<file path="src/rtl/softmax_job_sched_if.sv">
// softmax_job_sched_if: job descriptor, core control and completion signals of the softmax job sequencer
//   job_*     descriptor push handshake (valid/ready + start/end address)
//   sm_*      softmax core control (init/start pulses, held addresses, done level)
//   core_rst  core-local reset pulse from the watchdog
//   cmpl_*    one-cycle completion report (id, status)
//   busy, q_count  sequencer status
// The slave modport is the sequencer; the master modport is its environment.
interface softmax_job_sched_if #(
    parameter int ADDRSIZE = 8,
    parameter int QDEPTH = 4,
    parameter int IDW = 4
);
    logic                      job_valid;
    logic                      job_ready;
    logic [ADDRSIZE-1:0]       job_start_addr;
    logic [ADDRSIZE-1:0]       job_end_addr;
    logic                      sm_init;
    logic                      sm_start;
    logic [ADDRSIZE-1:0]       sm_start_addr;
    logic [ADDRSIZE-1:0]       sm_end_addr;
    logic                      sm_done;
    logic                      core_rst;
    logic                      cmpl_valid;
    logic [IDW-1:0]            cmpl_id;
    logic [1:0]                cmpl_status;
    logic                      busy;
    logic [$clog2(QDEPTH):0]   q_count;
    modport slave (
        input  job_valid, job_start_addr, job_end_addr, sm_done,
        output job_ready, sm_init, sm_start, sm_start_addr, sm_end_addr,
               core_rst, cmpl_valid, cmpl_id, cmpl_status, busy, q_count
    );
    modport master (
        output job_valid, job_start_addr, job_end_addr, sm_done,
        input  job_ready, sm_init, sm_start, sm_start_addr, sm_end_addr,
               core_rst, cmpl_valid, cmpl_id, cmpl_status, busy, q_count
    );
endinterface

</file>
<file path="src/rtl/softmax_job_sched.sv">
// softmax_job_sched: queues softmax job descriptors and runs them one at a time on the core, with a done-window tracker and watchdog
//   clk, reset  clock and synchronous active-high reset
//   bus         softmax_job_sched_if.slave: job push, core control, completion and status
// All outputs come straight from flops.
module softmax_job_sched #(
    parameter int ADDRSIZE = 8,
    parameter int QDEPTH = 4,
    parameter int IDW = 4,
    parameter int TIMEOUT = 1024
) (
    input logic clk,
    input logic reset,
    softmax_job_sched_if.slave bus
);
    localparam int AW = $clog2(QDEPTH);
    localparam int CW = AW + 1;
    localparam int WW = $clog2(TIMEOUT);

    typedef enum logic [2:0] {IDLE, INIT, START, WAIT, DRAIN, ABORT, CMPL} state_e;

    state_e                  state_q, state_d;
    logic [2*ADDRSIZE-1:0]   mem_q [QDEPTH];
    logic [AW-1:0]           wr_q, wr_d, rd_q, rd_d;
    logic [CW-1:0]           cnt_q, cnt_d;
    logic                    ready_q, ready_d;
    logic [IDW-1:0]          nid_q, nid_d, jid_q, jid_d, cid_q, cid_d;
    logic [WW-1:0]           wd_q, wd_d;
    logic                    done_q;
    logic [ADDRSIZE-1:0]     sa_q, sa_d, ea_q, ea_d;
    logic                    init_q, init_d, start_q, start_d, crst_q, crst_d;
    logic                    cv_q, cv_d, busy_q, busy_d;
    logic [1:0]              cst_q, cst_d;
    logic                    push, pop, rise, expire;
    logic [ADDRSIZE-1:0]     hs, he;

    always_comb begin
        push    = bus.job_valid & ready_q;
        pop     = (state_q == IDLE) && (cnt_q != '0);
        hs      = mem_q[rd_q][2*ADDRSIZE-1:ADDRSIZE];
        he      = mem_q[rd_q][ADDRSIZE-1:0];
        // done_q tracks sm_done every cycle, so a level already high on entry to WAIT is not an edge
        rise    = bus.sm_done & ~done_q;
        expire  = wd_q == WW'(TIMEOUT - 1);
        state_d = state_q;
        wd_d    = wd_q;
        sa_d    = sa_q;
        ea_d    = ea_q;
        nid_d   = nid_q;
        jid_d   = jid_q;
        cst_d   = cst_q;
        case (state_q)
            IDLE: if (pop) begin
                sa_d  = hs;
                ea_d  = he;
                jid_d = nid_q;
                nid_d = nid_q + 1'b1;
                state_d = (he >= hs) ? INIT : CMPL;
                cst_d = (he >= hs) ? cst_q : 2'd2;
            end
            INIT:  state_d = START;
            START: begin
                state_d = WAIT;
                wd_d = '0;
            end
            // watchdog expiry wins over a done edge in the same cycle
            WAIT, DRAIN: if (expire) begin
                state_d = ABORT;
                wd_d = '0;
            end else begin
                wd_d = wd_q + 1'b1;
                if (state_q == WAIT && rise) state_d = DRAIN;
                else if (state_q == DRAIN && !bus.sm_done) begin
                    state_d = CMPL;
                    cst_d = 2'd0;
                end
            end
            // wd reused as a two-cycle counter for the core reset pulse
            ABORT: if (wd_q[0]) begin
                state_d = CMPL;
                cst_d = 2'd1;
            end else wd_d = wd_q + 1'b1;
            CMPL:    state_d = IDLE;
            default: state_d = IDLE;
        endcase
        wr_d    = wr_q + AW'(push);
        rd_d    = rd_q + AW'(pop);
        cnt_d   = cnt_q + CW'(push) - CW'(pop);
        ready_d = cnt_d != CW'(QDEPTH);
        init_d  = state_d == INIT;
        start_d = state_d == START;
        crst_d  = state_d == ABORT;
        cv_d    = state_d == CMPL;
        cid_d   = cv_d ? jid_d : cid_q;
        busy_d  = state_d != IDLE;
    end

    always_ff @(posedge clk) begin
        if (push) mem_q[wr_q] <= {bus.job_start_addr, bus.job_end_addr};
    end

    always_ff @(posedge clk) begin
        if (reset) begin
            state_q <= IDLE;
            wr_q    <= '0;
            rd_q    <= '0;
            cnt_q   <= '0;
            ready_q <= 1'b1;
            nid_q   <= '0;
            jid_q   <= '0;
            cid_q   <= '0;
            wd_q    <= '0;
            done_q  <= 1'b0;
            sa_q    <= '0;
            ea_q    <= '0;
            init_q  <= 1'b0;
            start_q <= 1'b0;
            crst_q  <= 1'b0;
            cv_q    <= 1'b0;
            busy_q  <= 1'b0;
            cst_q   <= '0;
        end else begin
            state_q <= state_d;
            wr_q    <= wr_d;
            rd_q    <= rd_d;
            cnt_q   <= cnt_d;
            ready_q <= ready_d;
            nid_q   <= nid_d;
            jid_q   <= jid_d;
            cid_q   <= cid_d;
            wd_q    <= wd_d;
            done_q  <= bus.sm_done;
            sa_q    <= sa_d;
            ea_q    <= ea_d;
            init_q  <= init_d;
            start_q <= start_d;
            crst_q  <= crst_d;
            cv_q    <= cv_d;
            busy_q  <= busy_d;
            cst_q   <= cst_d;
        end
    end

    assign bus.job_ready     = ready_q;
    assign bus.q_count       = cnt_q;
    assign bus.sm_init       = init_q;
    assign bus.sm_start      = start_q;
    assign bus.sm_start_addr = sa_q;
    assign bus.sm_end_addr   = ea_q;
    assign bus.core_rst      = crst_q;
    assign bus.cmpl_valid    = cv_q;
    assign bus.cmpl_id       = cid_q;
    assign bus.cmpl_status   = cst_q;
    assign bus.busy          = busy_q;
endmodule

</file>
<file path="src/flat_wrapper.sv">
// flat-port wrapper written by rule: the top's interface ports become plain ports
module softmax_job_sched_flat 
#(
    parameter int ADDRSIZE = 8,
    parameter int QDEPTH = 4,
    parameter int IDW = 4,
    parameter int TIMEOUT = 1024
)
  (clk, reset, bus_job_valid, bus_job_start_addr, bus_job_end_addr, bus_sm_done, bus_job_ready, bus_sm_init, bus_sm_start, bus_sm_start_addr, bus_sm_end_addr, bus_core_rst, bus_cmpl_valid, bus_cmpl_id, bus_cmpl_status, bus_busy, bus_q_count);
  softmax_job_sched_if #(.ADDRSIZE(ADDRSIZE), .QDEPTH(QDEPTH), .IDW(IDW)) bus_i ();
  input logic clk;
  input logic reset;
  input wire logic [$bits(bus_i.job_valid)-1:0] bus_job_valid;
  input wire logic [$bits(bus_i.job_start_addr)-1:0] bus_job_start_addr;
  input wire logic [$bits(bus_i.job_end_addr)-1:0] bus_job_end_addr;
  input wire logic [$bits(bus_i.sm_done)-1:0] bus_sm_done;
  output wire logic [$bits(bus_i.job_ready)-1:0] bus_job_ready;
  output wire logic [$bits(bus_i.sm_init)-1:0] bus_sm_init;
  output wire logic [$bits(bus_i.sm_start)-1:0] bus_sm_start;
  output wire logic [$bits(bus_i.sm_start_addr)-1:0] bus_sm_start_addr;
  output wire logic [$bits(bus_i.sm_end_addr)-1:0] bus_sm_end_addr;
  output wire logic [$bits(bus_i.core_rst)-1:0] bus_core_rst;
  output wire logic [$bits(bus_i.cmpl_valid)-1:0] bus_cmpl_valid;
  output wire logic [$bits(bus_i.cmpl_id)-1:0] bus_cmpl_id;
  output wire logic [$bits(bus_i.cmpl_status)-1:0] bus_cmpl_status;
  output wire logic [$bits(bus_i.busy)-1:0] bus_busy;
  output wire logic [$bits(bus_i.q_count)-1:0] bus_q_count;
  assign bus_i.job_valid = bus_job_valid;
  assign bus_i.job_start_addr = bus_job_start_addr;
  assign bus_i.job_end_addr = bus_job_end_addr;
  assign bus_i.sm_done = bus_sm_done;
  assign bus_job_ready = bus_i.job_ready;
  assign bus_sm_init = bus_i.sm_init;
  assign bus_sm_start = bus_i.sm_start;
  assign bus_sm_start_addr = bus_i.sm_start_addr;
  assign bus_sm_end_addr = bus_i.sm_end_addr;
  assign bus_core_rst = bus_i.core_rst;
  assign bus_cmpl_valid = bus_i.cmpl_valid;
  assign bus_cmpl_id = bus_i.cmpl_id;
  assign bus_cmpl_status = bus_i.cmpl_status;
  assign bus_busy = bus_i.busy;
  assign bus_q_count = bus_i.q_count;
  softmax_job_sched #(.ADDRSIZE(ADDRSIZE), .QDEPTH(QDEPTH), .IDW(IDW), .TIMEOUT(TIMEOUT)) u_core (.clk(clk), .reset(reset), .bus(bus_i));
endmodule
</file>
<file path="config.mk">
export PLATFORM = ihp-sg13g2
export DESIGN_NAME = softmax_job_sched_flat
export DESIGN_NICKNAME = d
export VERILOG_FILES = /design/src/rtl/softmax_job_sched_if.sv /design/src/rtl/softmax_job_sched.sv /design/src/flat_wrapper.sv
export SDC_FILE = /design/constraint.sdc
export NUM_CORES = 1
export LEC_CHECK = 0
export BUFFER_PORTS_ARGS = -buffer_cell sg13g2_buf_2
export CAP_MARGIN = 10
export CORE_MARGIN = 17
export CORE_UTILIZATION = 35
export DETAILED_ROUTE_END_ITERATION = 12
export PLACE_DENSITY_LB_ADDON = 0.12
export SLEW_MARGIN = 25
export SYNTH_ARGS = -nofsm -noshare
export SYNTH_HDL_FRONTEND = slang
export SYNTH_SLANG_ARGS = --single-unit
</file>
<file path="constraint.sdc">
create_clock -name clk -period 2.4 [get_ports clk]
set_clock_uncertainty 0.05 [all_clocks]
set_input_delay 0.48 -clock clk [delete_from_list [all_inputs] [get_ports clk]]
set_output_delay 0.48 -clock clk [all_outputs]
set_load 0.03 [all_outputs]
</file>
# After elaboration in Yosys (flattened, before gate mapping)
# Memory sizes are Yosys's and may differ from the RTL's. A register that Yosys moved wholly into a read port is not among the register bits.
# Index checks and enable logic that the tools add are counted.
# totals
elab_cells,83
out_inout_bits,31
mem_count,1
ram_bits,64
input_bits,20
register_bits,57
# mem_list
name,depth,word_bits,read_ports,rd_ports_with_merged_regs,write_ports,line,text
u_core.mem_q,4,16,1,1,1,softmax_job_sched.sv:22,logic [2*ADDRSIZE-1:0] mem_q [QDEPTH];
# op_classes
n_mux,22
magnitude_cmp,1
n_addsub,6
n_reduce_logical,13
bitwise,3
eq_ne,18
# op_table
op,count
10-bit one-hot mux with 3 select lines,1
10-bit 2-to-1 mux,2
3-bit 2-to-1 mux,6
3-bit one-hot mux with 5 select lines,1
2-bit 2-to-1 mux,7
"3-bit == test, second input constant",4
3-bit nonzero test,4
"10-bit by 1-bit adder with 10-bit output, second input constant",1
"10-bit == test, second input constant",1
"3-bit by 2-bit == test with 1-bit output, second input constant",3
8-bit >= comparator,1
4-bit 2-to-1 mux,2
"2-bit inequality test, second input constant",4
7-bit AND reduction,1
"3-bit by 1-bit == test with 1-bit output, second input constant",2
"2-bit by 1-bit inequality test with 1-bit output, second input constant",3
2-bit one-hot mux with 3 select lines,1
2-bit by 1-bit adder with 2-bit output,2
"4-bit by 1-bit adder with 4-bit output, second input constant",1
2-bit AND reduction,2
3-bit by 1-bit adder with 3-bit output,1
1-bit logical AND,3
3-bit logical NOT,1
"3-bit inequality test, second input constant",1
6 further kinds,8

# Depth between registers and ports, before layout
# logic_depth
ltp_word,7
depth_mapped,10
ltp_nobuf,7

# Least setup slack after synthesis
# No wires, ideal clock.
# synth_path
path_type,reg2reg
start,register u_core.wd_q[2]
end,"register u_core.cid_q[0], in the netlist u_core.bus.cmpl_id[0]"
t_arrival_ns,1.360
setup_slack_ns,0.865
path_buffers,1
stages_incl_launch_ff,9
synth_period_minus_slack_ns,1.535
setup_ns,0.125
required_time_ns,2.225
path_cell_list,dfrbpq_1 > buf_8 > nand4_1 > nor4_2 > a21oi_2 > a21oi_2 > mux2_1 > a221oi_1 > o21ai_1
# synth_between
elab_chain_len,4
# synth_lines
item,line,text
"start, declared",softmax_job_sched.sv:27,"logic [WW-1:0] wd_q, wd_d;"
"start signal, assigned",softmax_job_sched.sv:130,wd_q <= wd_d;
10-bit == test,softmax_job_sched.sv:43,expire = wd_q == WW'(TIMEOUT - 1);
3-bit 2-to-1 mux,softmax_job_sched.sv:66,"WAIT, DRAIN: if (expire) begin"
3-bit one-hot mux with 5 select lines,softmax_job_sched.sv:51,case (state_q)
3-bit == test,softmax_job_sched.sv:92,cv_d = state_d == CMPL;
"end signal, assigned",softmax_job_sched.sv:129,cid_q <= cid_d;
"end, declared",softmax_job_sched.sv:26,"logic [IDW-1:0] nid_q, nid_d, jid_q, jid_d, cid_q, cid_d;"
# Every way passes these cells.
# A chain may end at the register's enable or synchronous reset.

==> impl_metrics.json <==
{
  "dr_wl_metal3_mm": 9.25,
  "outcome": "finished with violations",
  "path_cells": "buf_1 -> mux4_1 -> nor2b_1 -> nor4_1 -> o21ai_1 -> and3_1 -> a22oi_1 -> and3_1",
  "worst-path-max-fanout": 6,
  "cts_sinks": 121,
  "rows": 46,
  "wl_per_cell_um": 26.8,
  "synth_cells": 548,
  "power.share.sequential_pct": 44.6,
  "switchingPower_w": 0.00203,
  "cts_resized": 0,
  "tns_ps": 0,
  "start_kind": "register",
  "wl_metal4_um": 362,
  "cpLargestDelayFamily": "simple AND/OR/NAND/NOR gates",
  "path_buf_inv": 1,
  "die_w_um": 211,
  "wl_metal2_mm": 11.2,
  "yosysSeqAreaShare_pct": 53.9,
  "port-buffer-count": 50,
  "r2r_setup_slack_ps": 470,
  "dieArea_um2": 44600,
  "drv_fanout": 1,
  "period_minus_slack_ps": 1930,
  "synth_warnings": 1,
  "cp-end-kind": "register",
  "vias": 4441,
  "critPathKind": "reg -> reg",
  "tightest_slew_ps": 591,
  "grt_pass1_vias": 4798,
  "drtIter0Drc": 156,
  "ant_nets": 0,
  "drive_gt1_share_pct": 14.8,
  "crit_top_cell": "and3_1",
  "regToRegEndpoint": "u_core.bus.cmpl_valid$_SDFF_PP0_",
  "drv_slew": 0,
  "synth_cell_types": 34,
  "synthFlopType": "dfrbpq_1",
  "synth_seq_cells": 121,
  "cts_buffers": 49,
  "path_clk_slew_ps": 20,
  "insertion_delay_ps": 380,
  "syn_to_final_growth_pct": 24.5,
  "reg2reg_from": "u_core.rd_q[0]$_SDFF_PP0_",
  "gr-total-overflow": 0,
  "power_frac_clock_pct": 33.4,
  "nets": 790,
  "ctsHtreeMaxLevel": 5,
  "core_um2": 30700,
  "gp_congestion": 0.481,
  "cts_buffer_depth": 3,
  "drt_wl_total_mm": 20.8,
  "vias_per_cell": 5.73,
  "io_pins": 51,
  "cpPeakStageDelay_ps": 310,
  "whs_path_depth": 2,
  "cellPowerDensity_nw_per_um2": 604,
  "dp_hpwl_mm": 15.8,
  "rsz0062_at_grt": "no",
  "diodes": 0,
  "hold-worst-slack_ps": 225,
  "reg2regPathDepth": 8,
  "hold_viol": 0,
  "grt_pass1_wl_mm": 32.4,
  "switching_share_pct": 24.5,
  "start_util_pct": 35.8,
  "cts_setup_buffers": 0,
  "p_comb_share_pct": 22.0,
  "grt_max_degree": 17,
  "required_ps": 2610,
  "fill_cells": 1836,
  "netlist_area_um2": 11000,
  "min_from": "reset",
  "utilization_pct": 44.6,
  "slew_headroom_pct": 76.4,
  "drtPass1Iterations": 4,
  "p_leak_nw": 1140,
  "antenna_found_initial": 0,
  "cts_root_buf": "buf_8",
  "crit_slowest_cell": "mux4_1",
  "setup_violations": 0,
  "hold_buffers": 0,
  "tap_cells": 0,
  "fp.dieH_um": 211,
  "period_share_pct": 80.5,
  "cts_tree": "built",
  "syn_avg_cell_area_um2": 20.1,
  "track_usage_pct": 6.45,
  "p_int_w": 0.00625,
  "drcViolationCount": 0,
  "cap_viol_max_count": 0,
  "ir_drop_mv": 6.43,
  "fmax_mhz": 518,
  "crit_arrival_ps": 2140,
  "violations": "max-fanout violations",
  "hold-path-endpoint": "u_core.bus.sm_end_addr[7]$_SDFFE_PP0P_",
  "hold_path.class": "in -> reg"
}
==> cells in the mapped netlist (3+ instances only) <==
| cell type | instances | area (µm²) |
|---|---|---|
| nand3_1 | 13 | 118 |
| buf_1 | 24 | 174 |
| and3_1 | 4 | 50.8 |
| nor2_1 | 27 | 196 |
| and2_1 | 13 | 118 |
| a21oi_1 | 50 | 454 |
| nand2_1 | 64 | 464 |
| buf_2 | 5 | 45.4 |
| xor2_1 | 6 | 87.1 |
| xnor2_1 | 3 | 43.5 |
| nand3b_1 | 5 | 63.5 |
| nor2b_1 | 14 | 127 |
| or2_1 | 5 | 45.4 |
| nand2b_1 | 11 | 99.8 |
| a21oi_2 | 6 | 87.1 |
| o21ai_1 | 31 | 281 |
| buf_4 | 5 | 72.6 |
| nor4_1 | 4 | 43.5 |
| mux2_1 | 68 | 1230 |
| nand4_1 | 3 | 32.7 |
| dfrbpq_1 | 121 | 5930 |
| nor3_1 | 15 | 136 |
| a221oi_1 | 9 | 131 |
| buf_8 | 4 | 94.3 |
| inv_1 | 11 | 59.9 |
| mux4_1 | 16 | 610 |
==> per-layer routing <==
layer   vias up  track usage (%)  share of wire (%)
Metal1     2370                -                  -
Metal2     2019             15.8                 54
Metal3       52             10.4                 45
Metal4        0            0.188                1.7
Metal5        -                0                  0
==> cell type report <==
cell class | count | area, µm² | area share, %
flip-flops and latches | 121 | 5930 | 43.3
multi-input cells | 375 | 4530 | 33.1
clock buffers | 49 | 1500 | 11.0
tie cells | 121 | 878 | 6.41
repair buffers | 91 | 760 | 5.55
inverters | 11 | 59.9 | 0.437
clock inverters | 7 | 38.1 | 0.278
==> flip-flops by register name (all words and copies together), names as in the netlist, 4 cells and up <==
signal and count:
u_core.bus.sm_end_addr 8, u_core.mem_q 64, u_core.wd_q 10, u_core.bus.cmpl_id 4, u_core.bus.sm_start_addr 8, u_core.jid_q 4
u_core.nid_q 4
==> cell usage in the layout, fill, tap and decap left out, types with 2 or more instances in the layout <==
master / count
a221oi_1: 9
nand2_1: 64
nand3b_1: 5
xor2_1: 6
and3_1: 4
buf_1: 36
nand4_1: 3
or3_1: 2
nand2_2: 2
a21oi_1: 50
dfrbpq_1: 121
buf_16: 16
a21oi_2: 6
nor4_1: 4
tiehi: 121
nor2_1: 27
buf_2: 55
nand2b_1: 11
nor2b_1: 14
inv_1: 18
or2_1: 5
buf_8: 33
mux2_1: 68
mux4_1: 16
and2_1: 13
nand3_1: 13
o21ai_1: 31
nor3_1: 15
xnor2_1: 3
==> through the flow <==
step                cells  instance area (µm²)  power (W)  setup WS [ps]
floorplan             668                11900    0.00511            865
global placement      719                12200    0.00553            467
detailed placement    719                12200    0.00555            443
CTS                   775                13700    0.00834            434
global route          775                13700    0.00867            294
finish                775                13700    0.00827            469
==> cells by family (layout without fill, tap and decap cells) <==
kind of cell | count (synthesis) | in the layout | share of synthesized area, %
xor gates and xnor gates | 9 | 9 | 1.19
buffers and inverters | 51 | 158 | 4.88
and+or+nand+nor | 185 | 185 | 14.5
DFF | 121 | 121 | 53.9
muxes | 84 | 84 | 16.8
AOI/OAI and AO/OA | 97 | 97 | 8.76
other | 1 | 121 | 0.0660
==> power by group through the flow <==
| stage | Combinational [W] | Sequential, W | Clock, W |
|---|---|---|---|
| finish | 0.00182 | 0.00369 | 0.00276 |
| global route | 0.00202 | 0.00374 | 0.00291 |
| CTS | 0.00184 | 0.00370 | 0.00280 |
| detailed placement | 0.00183 | 0.00372 | 0 |
| global placement | 0.00181 | 0.00372 | 0 |
| floorplan | 0.00140 | 0.00372 | 0 |
==> how the worst max path moves through the flow <==
stage,from,to,cells past startpoint
after detailed placement,u_core.rd_q[0]$_SDFF_PP0_,u_core.bus.cmpl_valid$_SDFF_PP0_,8
after global routing,u_core.rd_q[0]$_SDFF_PP0_,u_core.bus.cmpl_valid$_SDFF_PP0_,8
after floorplan,u_core.wd_q[2]$_SDFFE_PP0P_,u_core.bus.cmpl_id[0]$_SDFFE_PP0P_,8
after global placement,u_core.rd_q[0]$_SDFF_PP0_,u_core.bus.cmpl_valid$_SDFF_PP0_,8
after CTS,u_core.rd_q[0]$_SDFF_PP0_,u_core.bus.cmpl_valid$_SDFF_PP0_,8
final,u_core.rd_q[0]$_SDFF_PP0_,u_core.bus.cmpl_valid$_SDFF_PP0_,8
Note: power is estimated with default switching activity, not from simulation.
